<file path="config.mk">
export PLATFORM = asap7
export DESIGN_NAME = fetch_queue_stage
export DESIGN_NICKNAME = d
export VERILOG_FILES = /design/src/rtl/fetch_queue_stage_pkg.sv /design/src/rtl/fetch_queue_stage_fifo.sv /design/src/rtl/fetch_queue_stage.sv
export SDC_FILE = /design/constraint.sdc
export NUM_CORES = 1
export LEC_CHECK = 0
export ABC_AREA = 0
export BUFFER_PORTS_ARGS = -buffer_cell BUFx2_ASAP7_75t_R
export CORE_ASPECT_RATIO = 1.25
export CORE_MARGIN = 1.2
export CORE_UTILIZATION = 30
export CORNER = BC
export CTS_CLUSTER_SIZE = 28
export DETAILED_ROUTE_END_ITERATION = 8
export MAX_ROUTING_LAYER = M5
export PLACE_DENSITY = 0.59
export SLEW_MARGIN = 0
export SYNTH_ARGS = -nofsm -noshare
export SYNTH_HDL_FRONTEND = slang
export SYNTH_SLANG_ARGS = --single-unit
</file>
<file path="constraint.sdc">
# times in ps, capacitances in fF
create_clock -name clk -period 400 [get_ports clk]
set_input_delay 80 -clock clk [delete_from_list [all_inputs] [get_ports clk]]
set_output_delay 80 -clock clk [all_outputs]
set_load 3 [all_outputs]
</file>
<file path="src/rtl/fetch_queue_stage_pkg.sv">
// Shared types and constants for the fetch queue stage: word size, reset/exception
// vectors, the queued fetch entry and the RUN/HALT state encoding.
package fetch_queue_stage_pkg;

  localparam int               FQ_WORD_SIZE    = 32;
  localparam logic [31:0]      FQ_PC_INITIAL   = 32'h0000_1000;
  localparam logic [31:0]      FQ_PC_EXCEPTION = 32'h0000_2000;

  typedef struct packed {
    logic [FQ_WORD_SIZE-1:0] pc;
    logic [FQ_WORD_SIZE-1:0] instr;
    logic                    exc;
  } fetch_entry_t;

  typedef enum logic {
    ST_RUN  = 1'b0,
    ST_HALT = 1'b1
  } fetch_state_e;

endpackage

</file>
<file path="src/rtl/fetch_queue_stage_fifo.sv">
// DEPTH-entry synchronous FIFO of fetch entries with flush, push, pop and occupancy count.
// A push into a full FIFO is accepted only when a pop frees a slot in the same cycle.
module fetch_fifo
  import fetch_queue_stage_pkg::*;
#(
  parameter  int DEPTH = 4,
  localparam int PTR_W = $clog2(DEPTH),
  localparam int CNT_W = PTR_W + 1
) (
  input  logic             clk,
  input  logic             rst_n,
  input  logic             flush,
  input  logic             push,
  input  fetch_entry_t     push_data,
  input  logic             pop,
  output fetch_entry_t     head,
  output logic [CNT_W-1:0] count
);

  fetch_entry_t     mem_q [DEPTH];
  logic [PTR_W-1:0] wr_ptr_q, wr_ptr_d;
  logic [PTR_W-1:0] rd_ptr_q, rd_ptr_d;
  logic [CNT_W-1:0] count_q, count_d;
  logic             do_push, do_pop;

  assign do_pop  = pop && (count_q != '0);
  assign do_push = push && ((count_q != CNT_W'(DEPTH)) || do_pop);

  // NOTE: every always_comb output gets a default first, so no path can infer a latch.
  always_comb begin
    wr_ptr_d = wr_ptr_q;
    rd_ptr_d = rd_ptr_q;
    count_d  = count_q;
    if (flush) begin
      wr_ptr_d = '0;
      rd_ptr_d = '0;
      count_d  = '0;
    end else begin
      if (do_push) wr_ptr_d = wr_ptr_q + PTR_W'(1);
      if (do_pop)  rd_ptr_d = rd_ptr_q + PTR_W'(1);
      count_d = count_q + CNT_W'(do_push) - CNT_W'(do_pop);
    end
  end

  // NOTE: sequential state uses non-blocking assignments so all flops update together.
  always_ff @(posedge clk or negedge rst_n) begin
    if (!rst_n) begin
      wr_ptr_q <= '0;
      rd_ptr_q <= '0;
      count_q  <= '0;
    end else begin
      wr_ptr_q <= wr_ptr_d;
      rd_ptr_q <= rd_ptr_d;
      count_q  <= count_d;
    end
  end

  // NOTE: the storage array has no reset; count_q alone says which slots hold data.
  always_ff @(posedge clk) begin
    if (do_push && !flush) mem_q[wr_ptr_q] <= push_data;
  end

  assign head  = mem_q[rd_ptr_q];
  assign count = count_q;

endmodule

</file>
<file path="src/rtl/fetch_queue_stage.sv">
// Pipelined fetch stage: sequential PC generation, credit-limited requests to the
// iTLB/iCache front, epoch-tagged squash on redirect, and a decoupling instruction queue.
module fetch_queue_stage
  import fetch_queue_stage_pkg::*;
#(
  parameter int                   WORD_SIZE       = FQ_WORD_SIZE,
  parameter int                   DEPTH           = 4,
  parameter int                   MAX_OUTSTANDING = 2,
  parameter logic [WORD_SIZE-1:0] PC_INITIAL      = FQ_PC_INITIAL,
  parameter logic [WORD_SIZE-1:0] PC_EXCEPTION    = FQ_PC_EXCEPTION
) (
  input  logic                 clk,
  input  logic                 rst,
  input  logic                 exception_in,
  input  logic                 jump_taken,
  input  logic [WORD_SIZE-1:0] nextpc,
  output logic                 fetch_req,
  output logic [WORD_SIZE-1:0] fetch_req_addr,
  output logic                 fetch_req_epoch,
  input  logic                 fetch_ready,
  input  logic                 fetch_res,
  input  logic                 fetch_res_epoch,
  input  logic [WORD_SIZE-1:0] fetch_res_data,
  input  logic                 fetch_res_exc,
  output logic                 out_valid,
  input  logic                 out_ready,
  output logic [WORD_SIZE-1:0] pc_out,
  output logic [WORD_SIZE-1:0] instruction_out,
  output logic                 exception_out,
  output logic                 halted
);

  localparam int PTR_W = $clog2(DEPTH);
  localparam int CNT_W = PTR_W + 1;

  if (WORD_SIZE != FQ_WORD_SIZE) begin : g_bad_word_size
    $error("fetch_queue_stage: WORD_SIZE must equal the package entry width");
  end
  if ((DEPTH < 2) || ((DEPTH & (DEPTH - 1)) != 0)) begin : g_bad_depth
    $error("fetch_queue_stage: DEPTH must be a power of two, at least 2");
  end
  if ((MAX_OUTSTANDING < 1) || (MAX_OUTSTANDING > DEPTH)) begin : g_bad_max_out
    $error("fetch_queue_stage: MAX_OUTSTANDING must be in 1..DEPTH");
  end

  logic [WORD_SIZE-1:0] pc_q, pc_d;
  logic [WORD_SIZE-1:0] resp_pc_q, resp_pc_d;
  logic                 epoch_q, epoch_d;
  logic [CNT_W-1:0]     outstanding_q, outstanding_d;
  logic [CNT_W-1:0]     stale_q, stale_d;
  fetch_state_e         state_q, state_d;

  logic                 redirect;
  logic [WORD_SIZE-1:0] redirect_pc;
  logic [CNT_W:0]       in_use;
  logic                 handshake;
  logic                 res_accept;
  logic                 pop;
  logic [CNT_W-1:0]     fifo_count;
  fetch_entry_t         fifo_head;
  fetch_entry_t         push_entry;

  assign redirect    = exception_in | jump_taken;
  assign redirect_pc = exception_in ? PC_EXCEPTION : nextpc;

  // Credits: every in-flight request already owns a queue slot, so the queue never overflows.
  assign in_use = {1'b0, outstanding_q} + {1'b0, fifo_count};

  // Gated by reset so the request line is quiet while the stage is held in reset.
  assign fetch_req = rst
                  && (state_q == ST_RUN)
                  && (in_use < (CNT_W+1)'(DEPTH))
                  && (outstanding_q < CNT_W'(MAX_OUTSTANDING))
                  && (stale_q == '0)
                  && !redirect;

  assign handshake = fetch_req && fetch_ready;

  // Responses still owed to a squashed epoch are dropped by count, which also covers
  // the case where two redirects toggle the 1-bit epoch back to the old value.
  assign res_accept = fetch_res
                   && (fetch_res_epoch == epoch_q)
                   && (stale_q == '0)
                   && (state_q == ST_RUN)
                   && !redirect;

  always_comb begin
    pc_d          = pc_q;
    resp_pc_d     = resp_pc_q;
    epoch_d       = epoch_q;
    state_d       = state_q;
    outstanding_d = outstanding_q + CNT_W'(handshake) - CNT_W'(fetch_res);
    stale_d       = stale_q - CNT_W'(fetch_res && (stale_q != '0));
    if (redirect) begin
      pc_d      = redirect_pc;
      resp_pc_d = redirect_pc;
      epoch_d   = ~epoch_q;
      state_d   = ST_RUN;
      stale_d   = outstanding_q - CNT_W'(fetch_res);
    end else begin
      if (handshake) pc_d = pc_q + WORD_SIZE'(4);
      if (res_accept) begin
        resp_pc_d = resp_pc_q + WORD_SIZE'(4);
        if (fetch_res_exc) state_d = ST_HALT;
      end
    end
  end

  always_ff @(posedge clk or negedge rst) begin
    if (!rst) begin
      pc_q          <= PC_INITIAL;
      resp_pc_q     <= PC_INITIAL;
      epoch_q       <= 1'b0;
      outstanding_q <= '0;
      stale_q       <= '0;
      state_q       <= ST_RUN;
    end else begin
      pc_q          <= pc_d;
      resp_pc_q     <= resp_pc_d;
      epoch_q       <= epoch_d;
      outstanding_q <= outstanding_d;
      stale_q       <= stale_d;
      state_q       <= state_d;
    end
  end

  assign push_entry = '{pc: resp_pc_q, instr: fetch_res_data, exc: fetch_res_exc};
  assign pop        = out_valid && out_ready;

  fetch_fifo #(
    .DEPTH (DEPTH)
  ) u_fifo (
    .clk       (clk),
    .rst_n     (rst),
    .flush     (redirect),
    .push      (res_accept),
    .push_data (push_entry),
    .pop       (pop),
    .head      (fifo_head),
    .count     (fifo_count)
  );

  // Head fields are masked when empty so unwritten storage never reaches decode.
  assign out_valid       = (fifo_count != '0);
  assign pc_out          = out_valid ? fifo_head.pc    : '0;
  assign instruction_out = out_valid ? fifo_head.instr : '0;
  assign exception_out   = out_valid && fifo_head.exc;
  assign fetch_req_addr  = pc_q;
  assign fetch_req_epoch = epoch_q;
  assign halted          = (state_q == ST_HALT);

endmodule

</file>
==> results.yml, run 1 <==
final_layout:
  multi_input_area_sq_um: 122
  layout.cells.non_filler: 2382
  drive_above_1_share_pct: 39.5
  final_common_cell: "NAND2x1"
  mostFrequentLayoutCells: "284 x NAND2x1, 260 x DFFHQNx1, 246 x OA21x2"
  insertedDiodeCount: 0
  seqCellArea_sq_um: 105
  area_delta_synth_final_pct: 10.1
  fillers: 3773
  nets: 2148
synth:
  yosysSeqAreaShare_pct: 42.3
  synth_ff_type: "DFFHQNx1"
  syn_inst: 1922
  ys_warn_count: 1
  ys_async_sr_fraction_pct: 22.8
  synth.avg_cell_area_sq_um: 0.129
  synth_seq_cells: 337
  ys_types: 40
  synthesis.area_sq_um: 248
sta:
  max_freq_mhz: 2650
  tns_ps: 0
  timing.final.ws_setup_ps: 23.0
  hold_viol: 0
  slew_violations: 0
  fin_worst_skew_ps: 8.04
  min_period_ps: 377
  finalSetupViolCount: 0
  worst_slew_pin_slew_ps: 170
  rsz0062_at_grt: "no"
  maxSlewHeadroom_pct: 46.8
  finalCritPeriodShare_pct: 94.3
min_path:
  min_path_type: "primary input to async pin"
floorplanning:
  initial_utilization_pct: 30.4
  core_sq_um: 817
  ioPinCount: 174
  die_area_sq_um: 973
  die_h_um: 34.6
  row_count: 118
  die_width_um: 28.1
setup_path:
  cp.arrival_ps: 297
  critPathTopFamily: "buffers and inverters"
  endpoint_kind: "primary output"
  critPathSlowestCell: "OA211x2"
  cp_num_buf_inv: 3
  worst-path-max-fanout: 27
  cpPeakStageDelay_ps: 49
  critPathKind: "register to primary output"
  cp_cell_sequence: "INVx1 -> BUFx3 -> OA211x2 -> OA21x2 -> BUFx2"
  startpoint_type: "register"
  cp_data_required_time_ps: 320
clock_tree:
  cts_sinks: 337
  cts_setup_buffers: 0
  clk_pin_slew_worst_paths_ps: 15
  cts_made_buffers: 20
  h-tree-depth: 1
  clock_path_buffers: 3
  clockRootBuffer: "BUFx8"
  clk_latency_ps: 71
  hold_buffers: 0
  cts_tree: "built"
  cts_resized: 0
global_route:
  grtUsageTotal_pct: 8.97
  grt_max_degree: 67
  grt_first_pass_wirelength_um: 8790
  grt_overflow: 0
  grt_pass1_vias: 15886
power:
  peakVddDrop_mv: 4.70
  power.static_leakage_nw: 181
  power_density_nw_per_um2: 11700
detailed_routing:
  ant_nets: 0
  wl_um: 5770
  drt_iter0_markers: 431
  wl_m3_um: 2650
  wl_m4_um: 522
  wirelength_m2_um: 2460
  drcViolationCount: 0
  viasPerCell: 7.30
  wl_per_cell_um: 2.42
  first_pass_iters: 4
  num_vias: 17395
outcome:
  outcome: "finished clean"
placed_design:
  gp_congestion: 0.621
  portBuffers: 173
  dp_hpwl_um: 3920
  dpl_worst_slack_ps: 67.4
  dp.cells: 2348
flow_run:
  drv_cap: 0
area by class of cell:
type / count / area share [%]
multi-input cells: 1216 / 44.5
flip-flops and latches: 337 / 38.4
repair buffers: 210 / 6.12
inverters: 212 / 3.39
well taps: 296 / 3.16
clock buffers: 29 / 2.80
tie cells: 77 / 1.23
clock inverters: 5 / 0.363
power breakdown:
group,total [W],leakage [nW],internal (W),switching (W)
logic,0.000630,128,0.000381,0.000249
clock network,0.00103,8.07,0.000546,0.000481
registers,0.00155,45.6,0.00141,0.000138
total,0.00321,181,0.00234,0.000868
worst paths after layout:
kind / to / cells after the start / slack [ps] / from
max: instruction_out[7] / 5 / 23 / u_fifo.rd_ptr_q[1]
min: fetch_req_epoch / 1 / 15 / rst
max reg2reg: fetch_req_addr[26] / 5 / 117 / fetch_req_addr[4]
min reg2reg: fetch_req_addr[11] / 1 / 44 / fetch_req_addr[11]
max in group asynchronous: fetch_req_addr[12] / 2 / 252 / rst
min in group clk: stale_q[0] / 2 / 22 / fetch_res
worst register-to-register path, stage by stage (launching register included):
cell	delay [ps]
DFFASRHQNx1	55
OR5x1	54
OR4x1	70
OR4x1	49
AO221x1	21
OA211x2	25
cells by family after synthesis:
group	after synthesis	share of synthesized area, %
compound gates	625	27.1
xor+xnor	13	0.851
fa+ha+maj	1	0.0822
buf+inv	368	8.73
flops	337	42.3
other cells	1	0.0176
simple gates	577	21.0
metrics by stage:
stage / hold slack (ps) / util (%) / power [W] / instance area [sq um]
2_1_floorplan: 40.5 / - / 0.00213 / 252
3_3_place_gp: 43.8 / 32.4 / 0.00221 / 265
3_5_place_dp: 43.7 / 32.4 / 0.00222 / 265
4_1_cts: 11.2 / 33.5 / 0.00323 / 273
5_1_grt: 11.3 / 33.5 / 0.00330 / 273
6_report: 14.8 / 33.5 / 0.00321 / 273
flip-flops by register name (all words and copies together), names as in the netlist:
signal           flops
stale_q              3
u_fifo.wr_ptr_q      2
fetch_req_epoch      1
u_fifo.rd_ptr_q      2
fetch_req_addr      31
halted               1
outstanding_q        3
u_fifo.mem_q       260
u_fifo.count         3
resp_pc_q           31
synth_stat cells, drive strengths merged, types with 3 or more instances:
cell	n	area [sq um]
OR3	36	3.16
AND3	19	1.66
DFFASRHQN	77	29.2
AO21	106	9.27
OAI22	4	0.583
AOI22	7	1.02
AO32	37	4.32
OAI21	10	1.17
OA211	147	17.1
DFFHQN	260	75.8
AND5	3	0.350
AND2	113	9.89
XOR2	4	0.642
AND4	6	0.612
NAND3	5	0.802
XNOR2	9	1.47
OR5	13	1.52
NOR3	3	0.481
INV	212	9.27
AOI21	48	5.60
NOR2	18	1.69
BUF	156	12.4
AO22	5	0.656
OR4	25	2.55
AO221	11	1.60
NAND2	284	24.8
OR2	52	4.55
OA21	246	25.1
per-layer routing:
layer	part of all wire [%]	track usage, %	up-vias
M7	0	-	-
M6	0	-	0
M4	9.1	1.60	106
M3	46	13.5	943
M5	2.4	1.23	0
M1	-	-	6694
M2	43	17.2	9652
Note: power is estimated with default switching activity, not from simulation.
==> run 2, diff against run 1 <==
- SYNTH_HIERARCHICAL: not set -> 1
- SYNTH_MINIMUM_KEEP_SIZE: not set -> 0
==> run 2 against run 1 <==
  * Global-route usage grew 0.83 points
  * Combinational power shrank 43%
  * Largest power group unchanged
  * Via count rose by 11%
  * Routed wire length is 16% higher
  * Highest routed layer unchanged
  * Sequential share of layout area is 1.7 points lower
  * Total power fell by 14%
  * Non-clock buffer count down 3
==> results.yml, run 2 <==
outcome:
  outcome: "finished clean"
detailed_routing:
  wl_per_cell_um: 2.55
  wl_m3_um: 3240
  routed.top_layer: "M5"
  wirelength_m2_um: 2700
  first_pass_iters: 6
  ant_nets: 0
  wl_m4_um: 571
  drt_iter0_markers: 500
  wl_um: 6710
  num_vias: 19342
  viasPerCell: 7.35
  drcViolationCount: 0
setup_path:
  worst-path-max-fanout: 162
  r2r_end: "u_fifo/mem_q[1][7]"
  cp-endpoint: "instruction_out[3]"
  r2r-start: "u_fifo/count[1]"
  cp_data_required_time_ps: 320
  cpPeakStageDelay_ps: 53
  cp_cell_sequence: "BUFx24 -> OA211x2 -> AO21x1 -> AND2x2 -> BUFx2"
  rr_worst_depth: 8
  cp.arrival_ps: 307
  critPathSlowestCell: "DFFASRHQNx1"
  critPathLaunch: "u_fifo/rd_ptr_q[0]"
  startpoint_type: "register"
  endpoint_kind: "primary output"
  critPathKind: "register to primary output"
  r2r_setup_slack_ps: 58
power:
  p_sw_share_pct: 26.9
  power.static_leakage_nw: 182
  power_switching_w: 0.000743
  combPwrFrac_pct: 13.1
  peakVddDrop_mv: 3.50
  power_density_nw_per_um2: 9640
  clkPwrFrac_pct: 39.1
  p_seq_share_pct: 47.8
  total_power_w: 0.00276
  p_int_w: 0.00202
clock_tree:
  cts_sinks: 337
  clockRootBuffer: "BUFx8"
  cts_resized: 0
  clk_latency_ps: 73
  cts_setup_buffers: 0
  hold_buffers: 0
  cts_tree: "built"
  h-tree-depth: 1
  clock_path_buffers: 3
  clk_pin_slew_worst_paths_ps: 18
  cts_made_buffers: 20
sta:
  finalSetupViolCount: 0
  hold_viol: 0
  rsz0062_at_grt: "no"
  worst_slew_pin_slew_ps: 213
  slew_violations: 0
  max_freq_mhz: 2580
  maxSlewHeadroom_pct: 33.5
  fin_worst_skew_ps: 10.7
  min_period_ps: 387
  finalCritPeriodShare_pct: 96.7
  tns_ps: 0
synth:
  synth_most_common_cell: "INVx1"
  ys_warn_count: 33
  synth_ff_type: "DFFHQNx1"
  ys_top_cells_by_count: "350 x INVx1, 271 x AO21x1, 260 x DFFHQNx1"
  yosysTopAreaCell: "DFFHQNx1"
  syn_inst: 2170
  synthDominantCellAreaShare_pct: 28.8
  synth_seq_cells: 337
  ys_types: 44
  synth.avg_cell_area_sq_um: 0.121
  yosysSeqAreaShare_pct: 39.9
  synthesis.area_sq_um: 263
  ys_async_sr_fraction_pct: 22.8
  synthTopCellsByArea: "DFFHQNx1 29%, DFFASRHQNx1 11%, AO21x1 9.0%, INVx1 5.8%, NOR2x1 5.0%"
placed_design:
  gp_congestion: 0.589
  dp.cells: 2594
  portBuffers: 173
  dp_hpwl_um: 4330
global_route:
  grt_first_pass_wirelength_um: 9950
  grt_max_degree: 163
  grt_overflow: 0
  grtUsageTotal_pct: 9.80
  grt_pass1_vias: 17703
final_layout:
  largest_reg_flops: 260
  insertedDiodeCount: 0
  area_delta_synth_final_pct: 8.68
  final_core_util_pct: 32.8
  final_common_cell: "INVx1"
  drive_above_1_share_pct: 27.2
  regMostFlops: "u_fifo/mem_q"
  nets: 2385
  layout.cells.non_filler: 2630
  mostFrequentLayoutCells: "349 x INVx1, 271 x AO21x1, 260 x DFFHQNx1"
floorplanning:
  row_count: 122
  die_area_sq_um: 1030
  core_sq_um: 872
  die_width_um: 28.9
  ioPinCount: 174
  initial_utilization_pct: 30.2
  die_h_um: 35.5
flow_run:
  drv_cap: 0
min_path:
  hold_start: "fetch_res_data[2]"
  min_path_type: "primary input to register"
==> run 2: changes by cell type after synthesis, sizes merged, moves of 25 or more <==
cell / previous run / this run
AO21: 106 / 361
NAND2: 284 / 105
OA21: 246 / 92
INV: 212 / 353
NOR2: 18 / 152
AND3: 19 / 142
OR3: 36 / 113
OA211: 147 / 84
OR2: 52 / 16
AND2: 113 / 78
AOI21: 48 / 23
==> run 2: worst min-delay path by stage <==
stage	depth (start not counted)	to	slack (ps)
finish	2	u_fifo/mem_q[3][3]	23
global route	2	resp_pc_q[12]	17
CTS	2	u_fifo/mem_q[3][13]	17
detailed placement	1	fetch_req_addr[4]	43
global placement	1	fetch_req_addr[5]	43
floorplan	1	fetch_req_addr[5]	41
==> run 2: critical path: cells and delay by family (launching register included) <==
kind	cells	cell delay, ps
buffers and inverters	2	48
and+or+nand+nor	1	15
DFF	1	53
AOI/OAI and AO/OA	2	69
==> run 2: kinds of logic (layout without fill, tap and decap cells) <==
| kind of cell | count (synthesis) | in the layout | share of synthesized area [%] |
|---|---|---|---|
| xor gates and xnor gates | 13 | 13 | 0.791 |
| AOI/OAI and AO/OA | 634 | 634 | 24.7 |
| buffers and inverters | 517 | 596 | 11.8 |
| adders and majority gates | 2 | 2 | 0.155 |
| and+or+nand+nor | 665 | 665 | 22.6 |
| DFF | 337 | 337 | 39.9 |
| other | 2 | 77 | 0.0332 |
==> run 2: metrics by stage <==
stage | setup slack, ps | area [sq um] | hold slack (ps)
3_3_place_gp | 55.3 | 277 | 42.7
5_1_grt | 0.331 | 286 | 17.0
3_5_place_dp | 53.6 | 277 | 43.2
4_1_cts | 16.2 | 286 | 16.9
2_1_floorplan | 59.8 | 267 | 40.5
6_report | 13.1 | 286 | 23.4
==> run 2: area by class of cell <==
type | instances | area [sq um]
multi-input combinational | 1314 | 127
tap | 306 | 8.92
fill | 4083 | 585
inverter | 353 | 15.5
timing repair buffer | 207 | 17.1
tie | 77 | 3.37
clock buffer | 27 | 7.86
sequential | 337 | 105
clock inverter | 9 | 1.18
==> run 2: power by group through the flow <==
| stage | sequential (W) | clock, W | combinational, W |
|---|---|---|---|
| final | 0.00132 | 0.00108 | 0.000361 |
| after global routing | 0.00132 | 0.00113 | 0.000379 |
| after CTS | 0.00132 | 0.00109 | 0.000363 |
| after detailed placement | 0.00136 | 0 | 0.000362 |
| after global placement | 0.00136 | 0 | 0.000357 |
| after floorplan | 0.00135 | 0 | 0.000289 |
==> run 2: layer usage <==
layer,vias up,track usage [%]
M5,0,1.57
M1,7402,-
M4,128,1.39
M7,-,-
M6,0,-
M3,1136,15.4
M2,10676,18.2
==> run 3, diff against run 2 <==
- CTS_BUF_LIST: not set -> BUFx4_ASAP7_75t_R
==> run 3 against run 2 <==
  * Register-to-register slack better by 17 ps
  * Largest power group unchanged
  * Critical path type unchanged
  * Fmax down 1.2%
  * Critical path depth unchanged
==> results.yml, run 3 (synthesis results as in run 2) <==
outcome:
  outcome: "finished clean"
sta:
  timing.final.ws_setup_ps: 8.50
  finalSetupViolCount: 0
  rsz0062_at_grt: "yes"
  fin_worst_skew_ps: 6.02
  finalCritPeriodShare_pct: 97.9
  slew_violations: 0
  maxSlewHeadroom_pct: 38.9
  max_freq_mhz: 2550
  hold_viol: 0
  min_period_ps: 392
  tns_ps: 0
  worst_slew_pin_slew_ps: 196
clock_tree:
  h-tree-depth: 2
  hold_buffers: 0
  clock_path_buffers: 3
  cts_tree: "built"
  cts_made_buffers: 60
  cts_sinks: 337
  clk_latency_ps: 79
  clockRootBuffer: "BUFx4"
  clk_pin_slew_worst_paths_ps: 14
setup_path:
  worst-path-max-fanout: 81
  startpoint_type: "register"
  r2r_setup_slack_ps: 75
  rr_worst_depth: 8
  endpoint_kind: "primary output"
  r2r-start: "u_fifo/count[2]"
  cp_data_required_time_ps: 320
  critPathKind: "register to primary output"
  cp.arrival_ps: 312
  r2r_end: "u_fifo/mem_q[1][5]"
placed_design:
  dpl_worst_slack_ps: 53.6
  placed_cell_area_sq_um: 277
  gp_congestion: 0.589
  dp.cells: 2594
  portBuffers: 173
  dp_hpwl_um: 4330
min_path:
  min_path_type: "primary input to register"
  holdPathEnd: "u_fifo/mem_q[3][6]"
  whs_path_depth: 2
  hold_start: "fetch_res_data[5]"
detailed_routing:
  wl_per_cell_um: 2.54
  drcViolationCount: 0
  wl_um: 6860
  ant_nets: 0
  first_pass_iters: 5
  drt_iter0_markers: 524
  num_vias: 19587
  viasPerCell: 7.25
floorplanning:
  initial_utilization_pct: 30.2
  die_area_sq_um: 1030
  ioPinCount: 174
  die_h_um: 35.5
  core_sq_um: 872
  row_count: 122
  die_width_um: 28.9
global_route:
  grtUsageTotal_pct: 10.0
  grt_pass1_vias: 18088
  grt_overflow: 0
  grt_max_degree: 163
  grt_first_pass_wirelength_um: 10100
final_layout:
  drive_above_1_share_pct: 29.0
  final_common_cell: "INVx1"
  insertedDiodeCount: 0
  regMostFlops: "u_fifo/mem_q"
  layout.cells.non_filler: 2700
  largest_reg_flops: 260
  mostFrequentLayoutCells: "355 x INVx1, 271 x AO21x1, 260 x DFFHQNx1"
  fillers: 4171
  area_delta_synth_final_pct: 9.20
  finalInstanceArea_sq_um: 288
  nets: 2430
power:
  p_sw_share_pct: 27.9
  power_density_nw_per_um2: 9230
  peakVddDrop_mv: 2.40
  power.static_leakage_nw: 182
  p_seq_share_pct: 49.7
  clkPwrFrac_pct: 36.7
  combPwrFrac_pct: 13.6
  p_int_w: 0.00192
  power_switching_w: 0.000740
flow_run:
  drv_cap: 0
[run 3: changes by cell type in the layout (fill, tap and decap cells not counted), sizes merged]
cell	previous run	this run
CKINVDC	1	0
INV	361	377
BUF	234	289
[run 3: worst max-delay path, stage by stage (launching register included)]
cell         delay, ps
DFFASRHQNx1         54
BUFx24              29
OA211x2             45
AO21x1              19
AND2x2              18
BUFx6f              13
[run 3: per-stage QoR]
| step | hold WS (ps) | total power (W) | utilization, % |
|---|---|---|---|
| floorplan | 40.5 | 0.00164 | - |
| global placement | 42.7 | 0.00171 | 31.8 |
| detailed placement | 43.2 | 0.00172 | 31.8 |
| CTS | 9.64 | 0.00267 | 32.9 |
| global route | 8.20 | 0.00274 | 33.0 |
| finish | 17.1 | 0.00266 | 33.0 |
[run 3: power groups by stage]
stage | Sequential, W | Combinational (W) | Clock, W
after global routing | 0.00132 | 0.000379 | 0.00104
after CTS | 0.00132 | 0.000363 | 0.000989
after floorplan | 0.00135 | 0.000289 | 0
final | 0.00132 | 0.000362 | 0.000973
after global placement | 0.00136 | 0.000357 | 0
after detailed placement | 0.00136 | 0.000362 | 0
[run 3: timing repair]
action | 4_1_cts | 5_1_grt
endpoints found under the hold margin | 0 | 0
setup buffers | 0 | 4
endpoints found under the setup margin | 0 | 52
resized for setup | 0 | 13
[run 3: worst max path at each step]
stage	to	cells after the start	from	slack [ps]
2_1_floorplan	u_fifo/count[2]	12	exception_in	60
3_3_place_gp	u_fifo/mem_q[1][12]	9	exception_in	55
3_5_place_dp	u_fifo/mem_q[1][5]	9	exception_in	54
4_1_cts	pc_out[4]	5	u_fifo/count[1]	7
5_1_grt	pc_out[16]	5	u_fifo/rd_ptr_q[0]	-4
6_report	pc_out[16]	5	u_fifo/rd_ptr_q[0]	8
[run 3: final cells by class]
class                      instances  area (sq um)  share of cell area (%)
clock buffer                      77          7.86                    2.73
clock inverter                    24          1.46                   0.507
inverter                         353          15.5                    5.39
multi-input combinational       1314           127                    44.3
sequential                       337           105                    36.5
tap                              306          8.92                    3.10
tie                               77          3.37                    1.17
timing repair buffer             212          18.2                    6.33
[run 3: metal layers]
layer	GRT usage, %	wire [um]
M2	18.2	2690
M3	15.5	3280
M4	1.85	666
M5	1.87	220
M6	-	0
M7	-	0
